### src/rtl/awg_load_ctrl.sv
// Write-side sequencer: packs a 16-bit AXI-Stream into 8-lane rows of the AWG waveform memory.
// Define AWG_LOAD_TIMEOUT_EN to build a stall watchdog that aborts a load starved of samples.
module awg_load_ctrl #(
    parameter int RAM_DEPTH      = 15,
    parameter int LANES          = 8,
    parameter int TIMEOUT_CYCLES = 1024
) (
    input  logic                     s00_axis_aclk,
    input  logic                     s00_axis_aresetn,
    input  logic                     cmd_start,
    input  logic                     cmd_ch,
    input  logic [RAM_DEPTH:0]       cmd_rows,
    input  logic                     cmd_abort,
    input  logic [15:0]              s00_axis_tdata,
    input  logic                     s00_axis_tvalid,
    input  logic                     s00_axis_tlast,
    output logic                     s00_axis_tready,
    output logic [1:0]               we,
    output logic [RAM_DEPTH-1:0]     row,
    output logic [$clog2(LANES)-1:0] col,
    output logic [15:0]              gpio_data_out,
    output logic [31:0]              max_points,
    output logic                     busy,
    output logic                     done,
    output logic                     err
);

    localparam int                   COL_W    = $clog2(LANES);
    localparam logic [RAM_DEPTH:0]   ROWS_ONE = {{RAM_DEPTH{1'b0}}, 1'b1};
    localparam logic [RAM_DEPTH:0]   ROWS_MAX = {1'b1, {RAM_DEPTH{1'b0}}};
    localparam logic [COL_W-1:0]     COL_LAST = COL_W'(LANES - 1);
    localparam logic [COL_W-1:0]     COL_ONE  = COL_W'(1);
    localparam logic [RAM_DEPTH-1:0] ROW_ONE  = RAM_DEPTH'(1);

    typedef enum logic [1:0] {IDLE, LOAD, FLUSH, DONE} state_t;

    state_t               state_q, state_d;
    logic                 ch_q, ch_d;
    logic [RAM_DEPTH:0]   rows_q, rows_d;
    logic [RAM_DEPTH-1:0] row_cnt_q, row_cnt_d;
    logic [COL_W-1:0]     col_cnt_q, col_cnt_d;
    logic [1:0]           we_q, we_d;
    logic [RAM_DEPTH-1:0] row_q, row_d;
    logic [COL_W-1:0]     col_q, col_d;
    logic [15:0]          data_q, data_d;
    logic [31:0]          max_q, max_d;
    logic                 err_q, err_d;

    logic [RAM_DEPTH:0]   rows_m1;
    logic                 start_ok;
    logic                 last_beat;
    logic                 stall_hit;

    assign rows_m1   = rows_q - ROWS_ONE;
    assign start_ok  = (cmd_rows != '0) && (cmd_rows <= ROWS_MAX);
    assign last_beat = ({1'b0, row_cnt_q} == rows_m1) && (col_cnt_q == COL_LAST);

`ifdef AWG_LOAD_TIMEOUT_EN
    localparam int STALL_W = $clog2(TIMEOUT_CYCLES + 1);
    logic [STALL_W-1:0] stall_q, stall_d;

    // Counts consecutive sample-less LOAD cycles; fires on the TIMEOUT_CYCLES-th one.
    assign stall_hit = (state_q == LOAD) && !s00_axis_tvalid &&
                       (stall_q == STALL_W'(TIMEOUT_CYCLES - 1));

    always_comb begin
        stall_d = '0;
        if (state_q == LOAD && !s00_axis_tvalid)
            stall_d = stall_q + STALL_W'(1);
    end

    always_ff @(posedge s00_axis_aclk or negedge s00_axis_aresetn) begin
        if (!s00_axis_aresetn) stall_q <= '0;
        else                   stall_q <= stall_d;
    end
`else
    // No watchdog: LOAD waits for samples indefinitely.
    assign stall_hit = 1'b0 && (TIMEOUT_CYCLES > 0);
`endif

    always_comb begin
        state_d   = state_q;
        ch_d      = ch_q;
        rows_d    = rows_q;
        row_cnt_d = row_cnt_q;
        col_cnt_d = col_cnt_q;
        we_d      = we_q;
        row_d     = row_q;
        col_d     = col_q;
        data_d    = data_q;
        max_d     = max_q;
        err_d     = err_q;

        case (state_q)
            IDLE: begin
                if (cmd_start) begin
                    if (start_ok) begin
                        ch_d      = cmd_ch;
                        rows_d    = cmd_rows;
                        row_cnt_d = '0;
                        col_cnt_d = '0;
                        err_d     = 1'b0;
                        state_d   = LOAD;
                    end else begin
                        err_d = 1'b1;
                    end
                end
            end
            LOAD: begin
                // Abort wins over a same-cycle beat; that beat is dropped.
                if (cmd_abort || stall_hit) begin
                    we_d    = '0;
                    err_d   = 1'b1;
                    state_d = IDLE;
                end else if (s00_axis_tvalid) begin
                    data_d = s00_axis_tdata;
                    row_d  = row_cnt_q;
                    col_d  = col_cnt_q;
                    we_d   = ch_q ? 2'd2 : 2'd1;
                    if (col_cnt_q == COL_LAST) begin
                        col_cnt_d = '0;
                        row_cnt_d = row_cnt_q + ROW_ONE;
                    end else begin
                        col_cnt_d = col_cnt_q + COL_ONE;
                    end
                    // tlast only cross-checks the row count; the count decides the end.
                    if (last_beat) begin
                        state_d = FLUSH;
                        if (!s00_axis_tlast) err_d = 1'b1;
                    end else if (s00_axis_tlast) begin
                        err_d = 1'b1;
                    end
                end
            end
            FLUSH: begin
                if (cmd_abort) begin
                    we_d    = '0;
                    err_d   = 1'b1;
                    state_d = IDLE;
                end else begin
                    we_d    = '0;
                    max_d   = {{(31-RAM_DEPTH){1'b0}}, rows_m1};
                    state_d = DONE;
                end
            end
            DONE:    state_d = IDLE;
            default: state_d = IDLE;
        endcase
    end

    always_ff @(posedge s00_axis_aclk or negedge s00_axis_aresetn) begin
        if (!s00_axis_aresetn) begin
            state_q   <= IDLE;
            ch_q      <= 1'b0;
            rows_q    <= '0;
            row_cnt_q <= '0;
            col_cnt_q <= '0;
            we_q      <= '0;
            row_q     <= '0;
            col_q     <= '0;
            data_q    <= '0;
            max_q     <= '0;
            err_q     <= 1'b0;
        end else begin
            state_q   <= state_d;
            ch_q      <= ch_d;
            rows_q    <= rows_d;
            row_cnt_q <= row_cnt_d;
            col_cnt_q <= col_cnt_d;
            we_q      <= we_d;
            row_q     <= row_d;
            col_q     <= col_d;
            data_q    <= data_d;
            max_q     <= max_d;
            err_q     <= err_d;
        end
    end

    assign s00_axis_tready = (state_q == LOAD);
    assign busy            = (state_q == LOAD) || (state_q == FLUSH);
    assign done            = (state_q == DONE);
    assign we              = we_q;
    assign row             = row_q;
    assign col             = col_q;
    assign gpio_data_out   = data_q;
    assign max_points      = max_q;
    assign err             = err_q;

endmodule

### config.mk
export PLATFORM = ihp-sg13g2
export DESIGN_NAME = awg_load_ctrl
export DESIGN_NICKNAME = d
export VERILOG_FILES = /design/src/rtl/awg_load_ctrl.sv
export SDC_FILE = /design/constraint.sdc
export NUM_CORES = 1
export LEC_CHECK = 0
export BUFFER_PORTS_ARGS = -buffer_cell sg13g2_buf_1
export CORE_MARGIN = 20
export CORE_UTILIZATION = 30
export CTS_BUF_LIST = sg13g2_buf_4 sg13g2_buf_8
export DETAILED_ROUTE_END_ITERATION = 16
export MAX_ROUTING_LAYER = Metal4
export PLACE_DENSITY = 0.55
export SLEW_MARGIN = 20
export SYNTH_ARGS = -nofsm -noshare
export SYNTH_HDL_FRONTEND = slang
export SYNTH_SLANG_ARGS = --single-unit
### constraint.sdc
create_clock -name s00_axis_aclk -period 2.9 [get_ports s00_axis_aclk]
set_input_delay 0.29 -clock s00_axis_aclk [delete_from_list [all_inputs] [get_ports s00_axis_aclk]]
set_output_delay 0.29 -clock s00_axis_aclk [all_outputs]
set_load 0.03 [all_outputs]
=== Word-level counts from Yosys, hierarchy flattened ===
Cells that the tools add are included.

* Bits in registers: 90
* Input port bits: 39
* Output and inout bits: 72
* Logic and storage cells: 79

* Add/subtract/negate cells: 3
* Magnitude comparators: 1
* Equality and inequality tests: 15
* Muxes and demuxes: 32
* Bitwise gates (word level): 1
* Reduce and logical (&&, ||, !) cells: 16

{| class="wikitable"
|+ Operators by type and width
! cell !! count
|-
| two-way mux 15 bit || 5
|-
| case mux 15 bit (2 select lines) || 1
|-
| two-way mux 2 bit || 9
|-
| == test 15 x 16 -> 1 bit || 1
|-
| <= comparator 16 bit (second input constant) || 1
|-
| nonzero test 16 bit || 1
|-
| subtractor 16 x 1 -> 16 bit (second input constant) || 1
|-
| adder 15 x 1 -> 15 bit (second input constant) || 1
|-
| two-way mux 3 bit || 5
|-
| AND reduction 6 bit || 2
|-
| inequality test 2 bit (second input constant) || 5
|-
| two-way mux 1 bit || 8
|-
| case mux 2 bit (4 select lines) || 1
|-
| case mux 3 bit (2 select lines) || 1
|-
| AND reduction 3 bit || 2
|-
| AND reduction 5 bit || 1
|-
| == test 2 bit (second input constant) || 2
|-
| inequality test 4 x 3 -> 1 bit (second input constant) || 1
|-
| inequality test 4 bit (second input constant) || 1
|-
| case mux 2 bit (2 select lines) || 1
|-
| AND reduction 2 bit || 2
|-
| AND reduction 4 bit || 1
|-
| nonzero test 2 bit || 2
|-
| adder 3 x 1 -> 3 bit (second input constant) || 1
|-
| 11 further kinds || 12
|}

=== Depth between registers and ports, before layout ===
Gate-level depths: netlist of the first run.

* Word-level depth: 7
* Gate-level depth with buffers: 10
* Depth with buffers taken out: 7

=== Least setup slack after synthesis of the first run ===
OpenSTA, ideal clock, no wires.

* Path type: reg-to-reg
* Start: register rows_q[0]
* End: register state_q[0]
* Library setup time: 0.119 ns
* Arrival time: 1.449 ns
* Data required time: 2.781 ns
* Slack: 1.332 ns
* Stages on the path, launching flop included: 10
* Clock period less this slack: 1.568 ns
* Path through: dfrbpq_1 -> buf_16 -> or4_1 -> buf_4 -> nor3_2 -> xor2_1 -> a221oi_1 -> nand4_1 -> or4_1 -> a21o_1

* Cells in the longest elaborated chain, start to end: 5

{| class="wikitable"
|+ RTL lines
! item !! RTL line !! source
|-
| start, declared || 39 || <nowiki>logic [RAM_DEPTH:0] rows_q, rows_d;</nowiki>
|-
| start signal, assigned || 167 || <nowiki>rows_q <= rows_d;</nowiki>
|-
| subtractor 16 x 1 -> 16 bit || 54 || <nowiki>assign rows_m1 = rows_q - ROWS_ONE;</nowiki>
|-
| == test 15 x 16 -> 1 bit || 56 || <nowiki>assign last_beat = ({1'b0, row_cnt_q} == rows_m1) && (col_cnt_q == COL_LAST);</nowiki>
|-
| logical AND 1 bit || 56 ||
|-
| inequality test 3 x 2 -> 1 bit (no line) || - ||
|-
| AND reduction 4 bit (no line) || - ||
|-
| end signal, assigned || 165 || <nowiki>state_q <= state_d;</nowiki>
|-
| end, declared || 37 || <nowiki>state_t state_q, state_d;</nowiki>
|}

No other way between the ends.
A chain may end at the register's enable or synchronous reset.

=== Final worst setup path of the first run ===
* Start: input port cmd_rows[11]
* End: register rows_q[2]

* Cells in the longest elaborated chain, start to end: 3
* Elaborated cells between the ends (all ways): 4

{| class="wikitable"
|+ RTL lines
! item !! RTL line !! source
|-
| start, declared || 12 || <nowiki>input logic [RAM_DEPTH:0] cmd_rows,</nowiki>
|-
| <= comparator 16 bit / nonzero test 16 bit (equally long branches) || 55 || <nowiki>assign start_ok = (cmd_rows != '0) && (cmd_rows <= ROWS_MAX);</nowiki>
|-
| logical AND 1 bit (*) || 55 ||
|-
| AND reduction 3 bit (no line) (*) || - ||
|}

Mark *: on every way between the ends. The rest lies on a longest branch, timed or not.

==> results.md, run 1 <==
- Clock transition at path regs: about 0.03 ns
- Port Buffers: between 90 and 100
- Register area share after synthesis: around half
- Worst-margin pin slew: 0.412 ns
- R2r startpoint: rows_q[0]
- Post-Layout Cell Count: 601
- TritonCTS clock tree: done
- Hold Crit Start: cmd_rows[12]
- Vias: 3,713
- Wire length of the first global-routing pass: between 20 and 30 mm
- Die area: between 40,000 and 50,000 sq um
- 1st-iter DRT viols: approximately 130
- GRT Resource Usage Total: under 10%
- H-tree Lvls: 4
- Postcts setup bufs: 0
- Die height: approximately 210 um
- Register bit total from synthesis: 90
- Insertion delay to the later sink of the worst-skew pair: 0.24 ns
- Final Hold Viols: 0
- Startpoint Class: input pin
- Cts bufs inserted: 17
- Power per standard cell area: about 340 nW/um^2
- Ports: approximately 110
- Peak Freq: ~500 MHz
- Starting Density: between 30% and 40%
- Req. time, crit path: about 3.0 ns
- Period utilization: 67.1%
- Largest net degree at the start of global routing: 17
- Top-count cell post-synth: dfrbpq_1
- Layout Nets: ~640
- ANT nets after route: 0
- RSZ-0062 raised after global routing: no
- Placer Congestion: around 0.65
- Core box area: about 28,000 sq um
- Share of cells above drive strength 1: about 4%
- Hold_ws: 0.238 ns
- Overflow after GRT: 0
- Post-synth top area cell: dfrbpq_1
- Hold Path Class: input pin to flop
- Number of synthesis warnings: 1
- Status: finished, violations left
- Pre-antenna DRT Iters: 4
- Syn Area/Cell: about 18 sq um
- Placement Rows: 44
- Max-fanout violation count: 1
- Netlist cell types: 35
- Vias per inst: approximately 6
- Clock Tree Buf Depth: 2
- Hold Path Sink: rows_q[12]
- Total wire length: between 15 and 20 mm
- Die W: roughly 210 um
- Crit path DAT: roughly 2.1 ns
- Dominant cells by area after synthesis: dfrbpq_1, mux2_1, o21ai_1, nand2_1, buf_1
- CP Capture Type: flop
- Synth Flop Type: dfrbpq_1
- Peak fanout along the critical path: 6
- Reg2Reg Depth: 8
- Syn Inst Count: between 400 and 500
- Failing checks: fanout limit
- Hold Buf Count CTS: 0
- Maximum VDD drop: 4.70 mV
- Initial antenna violation count: 0
- FF-to-FF End: state_q[0]
- DP Cell Count: ~580
- CTS-repair resized insts: 0
- Tapcells: 0
- Clock sinks: 90
- Top cells by count, synth: dfrbpq_1, mux2_1, o21ai_1
- Root Buffer: buf_8
- Synthesized area: 8680 sq um
- Relative slew slack: 83.6%
- Max cap viols: 0
- Setup TNS Final: 0 ns
- Min Tclk post-route: between 1.5 and 2 ns
- DR DRC count: 0
- Clk_skew: ~0.0056 ns
- DR WL/cell: around 31 um
- Vias in the first global route: between 3k and 4k
- Hpwl dp: around 15 mm
- Share of Yosys cell area claimed by the top area cell type: 50.8%
- Slew Viols, Final: 0
- # diodes: 0
- Area delta synth->final: 11.0%
- Hold path depth: 3
- Endpoints failing setup: 0
- Pleak: around 1200 nW
- Slack of the worst reg-to-reg path: between 0.9 and 1 ns
- WS Path Type: input pin to flop
[worst max-delay path: stages]
cell and delay [ns]:
buf_1 0.06, nor4_1 0.34, nand4_1 0.29, xnor2_1 0.19, nor2_1 0.18, buf_1 0.17
buf_1 0.16, buf_1 0.19, mux2_1 0.19
[power breakdown]
| part | switching (mW) | internal (mW) | total (mW) |
|---|---|---|---|
| logic | 0.332 | 0.209 | 0.542 |
| clock network | 0.317 | 0.433 | 0.751 |
| registers | 0.103 | 1.91 | 2.01 |
[area by class of cell]
cell class / instances / area (sq um)
sequential: 90 / 4410
clock buffer: 17 / 401
clock inverter: 6 / 32.7
tie: 16 / 116
timing repair buffer: 134 / 973
fill: 1852 / 18600
inverter: 19 / 103
multi-input combinational: 319 / 3590
[cells by family (layout without fill, tap and decap cells)]
group | count (synthesis) | count (layout) | synth area share [%]
and+or+nand+nor | 164 | 164 | 17.6
DFF | 90 | 90 | 50.8
AOI/OAI and AO/OA | 80 | 80 | 9.30
buffers and inverters | 75 | 176 | 7.67
muxes | 47 | 47 | 9.83
xor gates and xnor gates | 28 | 28 | 4.68
other | 1 | 16 | 0.0836
[stage by stage]
stage | cell area (sq um) | total power [mW] | setup slack (ns) | utilization (%)
floorplan | 8790 | 2.42 | 1.33 | -
global placement | 9200 | 2.57 | 0.798 | 32.6
detailed placement | 9200 | 2.57 | 0.699 | 32.6
CTS | 9630 | 3.34 | 0.948 | 34.2
global route | 9630 | 3.45 | 0.758 | 34.2
finish | 9630 | 3.30 | 0.953 | 34.2
[sequential cells by signal (all words and copies together), names as in the netlist, 2 cells and up]
name           cells
col                3
col_cnt_q          3
gpio_data_out     16
max_points        16
row               15
row_cnt_q         15
rows_q            16
state_q            2
we                 2
[layout by cell type (no fill, tap or decap), types with 15 or more instances in the layout]
cell        n
xor2_1     15
inv_1      25
o21ai_1    43
nand2_1    40
nor2_1     25
a21oi_1    16
buf_8      17
tielo      16
dfrbpq_1   90
mux2_1     47
buf_1     134
[metal layers]
| metal | routed length, um | track usage, % |
|---|---|---|
| Metal2 | 9980 | 14.4 |
| Metal5 | 0 | - |
| Metal3 | 8390 | 9.27 |
| Metal4 | 485 | 0.210 |
[worst max path at each step]
stage                  from         end  depth (start not counted)
2_1_floorplan     rows_q[0]  state_q[0]                          9
3_3_place_gp   cmd_rows[11]   rows_q[5]                          9
3_5_place_dp   cmd_rows[11]   rows_q[2]                          9
4_1_cts           rows_q[0]  state_q[0]                          8
5_1_grt           rows_q[0]  state_q[0]                          8
6_report       cmd_rows[11]   rows_q[2]                          9
Note: power is estimated with default switching activity, not from simulation.
==> run 2: changes to the inputs <==
==> constraint.sdc (replaced) <==
create_clock -name s00_axis_aclk -period 1.9 [get_ports s00_axis_aclk]
set_input_delay 0.19 -clock s00_axis_aclk [delete_from_list [all_inputs] [get_ports s00_axis_aclk]]
set_output_delay 0.19 -clock s00_axis_aclk [all_outputs]
set_load 0.03 [all_outputs]
==> results.md, run 2 (synthesis gave the netlist of run 1 again) <==
- Insertion delay to the later sink of the worst-skew pair: 0.24 ns
- Max-fanout violation count: 1
- Peak Freq: just under 600 MHz
- Clock Tree Buf Depth: 2
- Period utilization: between 90% and 100%
- Core box area: about 28,000 sq um
- Initial antenna violation count: 0
- Top sig layer: Metal4
- # diodes: 0
- Failing checks: fanout limit
- Clock sinks: 90
- RSZ-0062 raised after global routing: no
- Overflow after GRT: 0
- Wire length of the first global-routing pass: just under 30 mm
- Postcts setup bufs: 0
- Power per standard cell area: between 500 and 600 nW/um^2
- Worst path cell trace: or4_1 -> nor3_2 -> xor2_1 -> a221oi_1 -> and4_1 -> a21o_1 -> and4_1
- Vias in the first global route: 4,078
- Area of the multi-input gates: approximately 3600 sq um
- Layout Nets: roughly 650
- Peak fanout along the critical path: 7
- Endpoints failing setup: 0
- DR WL/cell: 31.2 um
- Starting Density: 30.8%
- Buffer and inverter count on the worst path: 0
- Port Buffers: between 90 and 100
- GRT Resource Usage Total: around 8.3%
- Vias per inst: about 6.1
- Worst-margin pin slew: around 0.41 ns
- Most common cell after layout, fill and taps aside: buf_1
- DR DRC count: 0
- Status: finished, violations left
- Die W: 210 um
- Cts bufs inserted: 17
- Crit-path slowest cell: or4_1
- Relative slew slack: a little over four fifths
- Slew Viols, Final: 0
- Metal2 Routed Length: approximately 10 mm
- Largest net degree at the start of global routing: 17
- Total wire length: between 15 and 20 mm
- Vias: around 3.8k
- CP most frequent cell: and4_1
- Routed length on Metal3: 8.60 mm
- WL Metal4: between 300 and 400 um
- Min Tclk post-route: about 1.7 ns
- Final Hold Viols: 0
- CP Capture Type: flop
- Tapcells: 0
- Clock transition at path regs: approximately 0.030 ns
- H-tree Lvls: 4
- FF/Latch Area: about 4400 sq um
- Most frequent cells in the layout: buf_1, dfrbpq_1, mux2_1
- Maximum VDD drop: ~5.2 mV
- Die height: approximately 210 um
- 1st-iter DRT viols: 150
- Max cap viols: 0
- Req. time, crit path: 2.02 ns
- Startpoint Class: flop
- Hold Path Class: input pin to flop
- Total power: just over 5 mW
- Die area: around 44,000 sq um
- Hpwl dp: 15.5 mm
- Crit path DAT: roughly 1.8 ns
- Area delta synth->final: 12.7%
- TritonCTS clock tree: done
- ANT nets after route: 0
- WS Path Type: flop to flop
- Placer Congestion: 0.653
- Root Buffer: buf_8
- Pre-antenna DRT Iters: 4
- Ports: 111
- CTS-repair resized insts: 0
- Largest stage delay, worst path: about 0.34 ns
- Hold Buf Count CTS: 0
- Share of cells above drive strength 1: 4.70%
- Placement Rows: 44
- Clk_skew: 0.00870 ns
- Filler cells: around 1.9k
- Hold_ws: between 0.1 and 0.15 ns
- Pleak: between 1000 and 1500 nW
- Crit path max-delay family: simple AND/OR/NAND/NOR gates
## run 2: changes by cell type in the layout (fill, tap and decap cells not counted)
cell / before / now
buf_1: 134 / 145
buf_2: 0 / 2
buf_4: 0 / 2
buf_8: 17 / 18
## run 2: final cells by class
class / count / area share (%)
clock buffer: 17 / 4.10
inverter: 19 / 1.06
clock inverter: 6 / 0.334
timing repair buffer: 150 / 11.5
multi-input combinational: 319 / 36.8
sequential: 90 / 45.1
tie: 16 / 1.19
## run 2: path summary, 6_finish.rpt
| kind | slack (ns) | endpoint | cells after the start | from |
|---|---|---|---|---|
| max | 0.18 | err | 7 | rows_q[0] |
| min | 0.14 | gpio_data_out[10] | 2 | s00_axis_tdata[10] |
| max reg2reg | 0.18 | err | 7 | rows_q[0] |
| min reg2reg | 0.28 | max_points[10] | 2 | max_points[10] |
| max in group asynchronous | 1.08 | max_points[9] | 4 | s00_axis_aresetn |
| min in group asynchronous | 0.26 | row_cnt_q[9] | 1 | s00_axis_aresetn |
## run 2: layer usage
metal / vias up / track usage (%)
Metal1: 1963 / -
Metal5: - / -
Metal4: 0 / 0
Metal3: 52 / 9.64
Metal2: 1761 / 14.7
## run 2: power by group
group	internal [mW]	total [mW]	switching [mW]
logic	0.332	0.858	0.526
registers	2.91	3.06	0.147
clock network	0.661	1.17	0.504
## run 2: worst register-to-register path, delay by kind of cell, from the launching register on
| kind | cells | stage delay [ns] |
|---|---|---|
| AO/OA/AOI/OAI | 2 | 0.34 |
| XOR/XNOR | 1 | 0.12 |
| AND/OR/NAND/NOR | 4 | 0.93 |
| flip-flops | 1 | 0.23 |
## run 2: through the flow
step                TNS (ns)  setup slack (ns)  area, sq um  util (%)  instances
floorplan                  0             0.332         8790         -        500
global placement           0            0.0230         9350      33.2        594
detailed placement   -0.0264           -0.0176         9350      33.2        594
CTS                        0             0.185         9780      34.7        617
global route               0            0.0797         9780      34.7        617
finish                     0             0.180         9780      34.7        617
==> run 3: changes to the inputs <==
--- a/config.mk
+++ b/config.mk
@@ -10,7 +10,6 @@
 export CORE_UTILIZATION = 30
 export CTS_BUF_LIST = sg13g2_buf_4 sg13g2_buf_8
 export DETAILED_ROUTE_END_ITERATION = 16
-export MAX_ROUTING_LAYER = Metal4
 export PLACE_DENSITY = 0.55
 export SLEW_MARGIN = 20
 export SYNTH_ARGS = -nofsm -noshare
==> results.md, run 3 (synthesis gave the netlist of run 1 again) <==
- Status: finished, violations left
- Failing checks: fanout limit
- Max-fanout violation count: 1
- Slew Viols, Final: 0
- Layout Utilization: between 30% and 40%
- Total power: 5.08 mW
- Dpl cell area: about 9300 sq um
- CP Capture Type: flop
- Min Tclk post-route: 1.71 ns
- DR WL/cell: 31.2 um
- Pre-antenna DRT Iters: 4
- Die area: approximately 44,000 sq um
- Filler cells: 1,875
- Initial antenna violation count: 0
- Root Buffer: buf_8
- Clock transition at path regs: around 0.03 ns
- Vias in the first global route: 4,063
- Clock sinks: 90
- DR DRC count: 0
- Share of cells above drive strength 1: 4.70%
- Port Buffers: 94
- Power per standard cell area: approximately 520 nW/um^2
- Endpoints failing setup: 0
- GR peak layer: Metal2
- Layout Nets: about 650
- Relative slew slack: 83.3%
- Die height: about 210 um
- Setup TNS Final: 0 ns
- Starting Density: a little under a third
- Wire length of the first global-routing pass: between 20 and 30 mm
- Clock Tree Buf Depth: 2
- Cts bufs inserted: 17
- Placer Congestion: between 0.5 and 0.6
- Total wire length: between 15 and 20 mm
- Hold Path Class: input pin to flop
- Most common cell after layout, fill and taps aside: buf_1
- # diodes: 0
- Final Hold Viols: 0
- Peak Freq: between 500 and 600 MHz
- Metal2 usage: about 15%
- Vias per inst: just over 6
- Vias: between 3k and 4k
- Crit path setup slack, layout: 0.187 ns
- GRT Resource Usage Total: 5.95%
- Clk_skew: about 0.0044 ns
- RSZ-0062 raised after global routing: no
- Pre-CTS setup slack: -0.0176 ns
- Metal3 Usage GRT: 9.45%
- Maximum VDD drop: around 5.2 mV
- Worst-margin pin slew: around 0.42 ns
- Most frequent cells in the layout: buf_1, dfrbpq_1, mux2_1
- Final instance area: approximately 10000 sq um
- CTS-repair resized insts: 0
- Tapcells: 0
- Crit path DAT: roughly 1.8 ns
- GR Layer Usage Metal4: 0%
- ANT nets after route: 0
- Hpwl dp: 15.5 mm
- H-tree Lvls: 4
- Max cap viols: 0
- Overflow after GRT: 0
- Die W: between 200 and 250 um
- Pleak: between 1000 and 1500 nW
- Largest net degree at the start of global routing: 17
- Core box area: roughly 28,000 sq um
- Ports: ~110
- Insertion delay to the later sink of the worst-skew pair: between 0.2 and 0.25 ns
- Peak fanout along the critical path: 7
- WS Path Type: input pin to flop
- Postcts setup bufs: 0
- Startpoint Class: input pin
- TritonCTS clock tree: done
- Hold Buf Count CTS: 0
- 1st-iter DRT viols: ~170
- Period utilization: 90.1%
- Req. time, crit path: approximately 2.0 ns
- Area delta synth->final: 12.7%
- Placement Rows: between 40 and 50
-- run 3: path summary, 6_finish.rpt --
kind | start | end | slack, ns | depth (start not counted)
max | cmd_rows[11] | rows_q[12] | 0.19 | 10
min | s00_axis_tdata[10] | gpio_data_out[10] | 0.14 | 2
max reg2reg | rows_q[2] | state_q[0] | 0.20 | 7
min reg2reg | max_points[10] | max_points[10] | 0.28 | 2
max in group asynchronous | s00_axis_aresetn | max_points[9] | 1.07 | 4
min in group asynchronous | s00_axis_aresetn | row_cnt_q[9] | 0.26 | 1
-- run 3: through the flow --
step                      std cells  hold slack (ns)
after floorplan                 500            0.271
after global placement          594            0.271
after detailed placement        594            0.275
after CTS                       617            0.119
after global routing            617            0.109
final                           617            0.141
-- run 3: metal layers --
layer,up-vias,routed length (um)
Metal1,1967,-
Metal2,1769,10500
Metal3,46,8570
Metal4,0,195
Metal5,-,0
-- run 3: power by group --
part           switching [mW]  internal (mW)  total (mW)
Combinational           0.527          0.332       0.859
Clock                   0.505          0.661        1.17
Sequential              0.147           2.91        3.06
-- run 3: cell type report --
type	instances	area, sq um	area share (%)
inverter	19	103	1.06
tie	16	116	1.19
clock inverter	6	32.7	0.334
sequential	90	4410	45.1
timing repair buffer	150	1120	11.5
multi-input combinational	319	3590	36.8
clock buffer	17	401	4.10
-- run 3: critical path, cell delays in order --
cell and delay, ns:
buf_1 0.07, nor4_1 0.38, nand4_1 0.31, xnor2_1 0.17, buf_1 0.10, nor2_1 0.11, buf_2 0.19, buf_1 0.13
nand2_1 0.12, o21ai_1 0.06
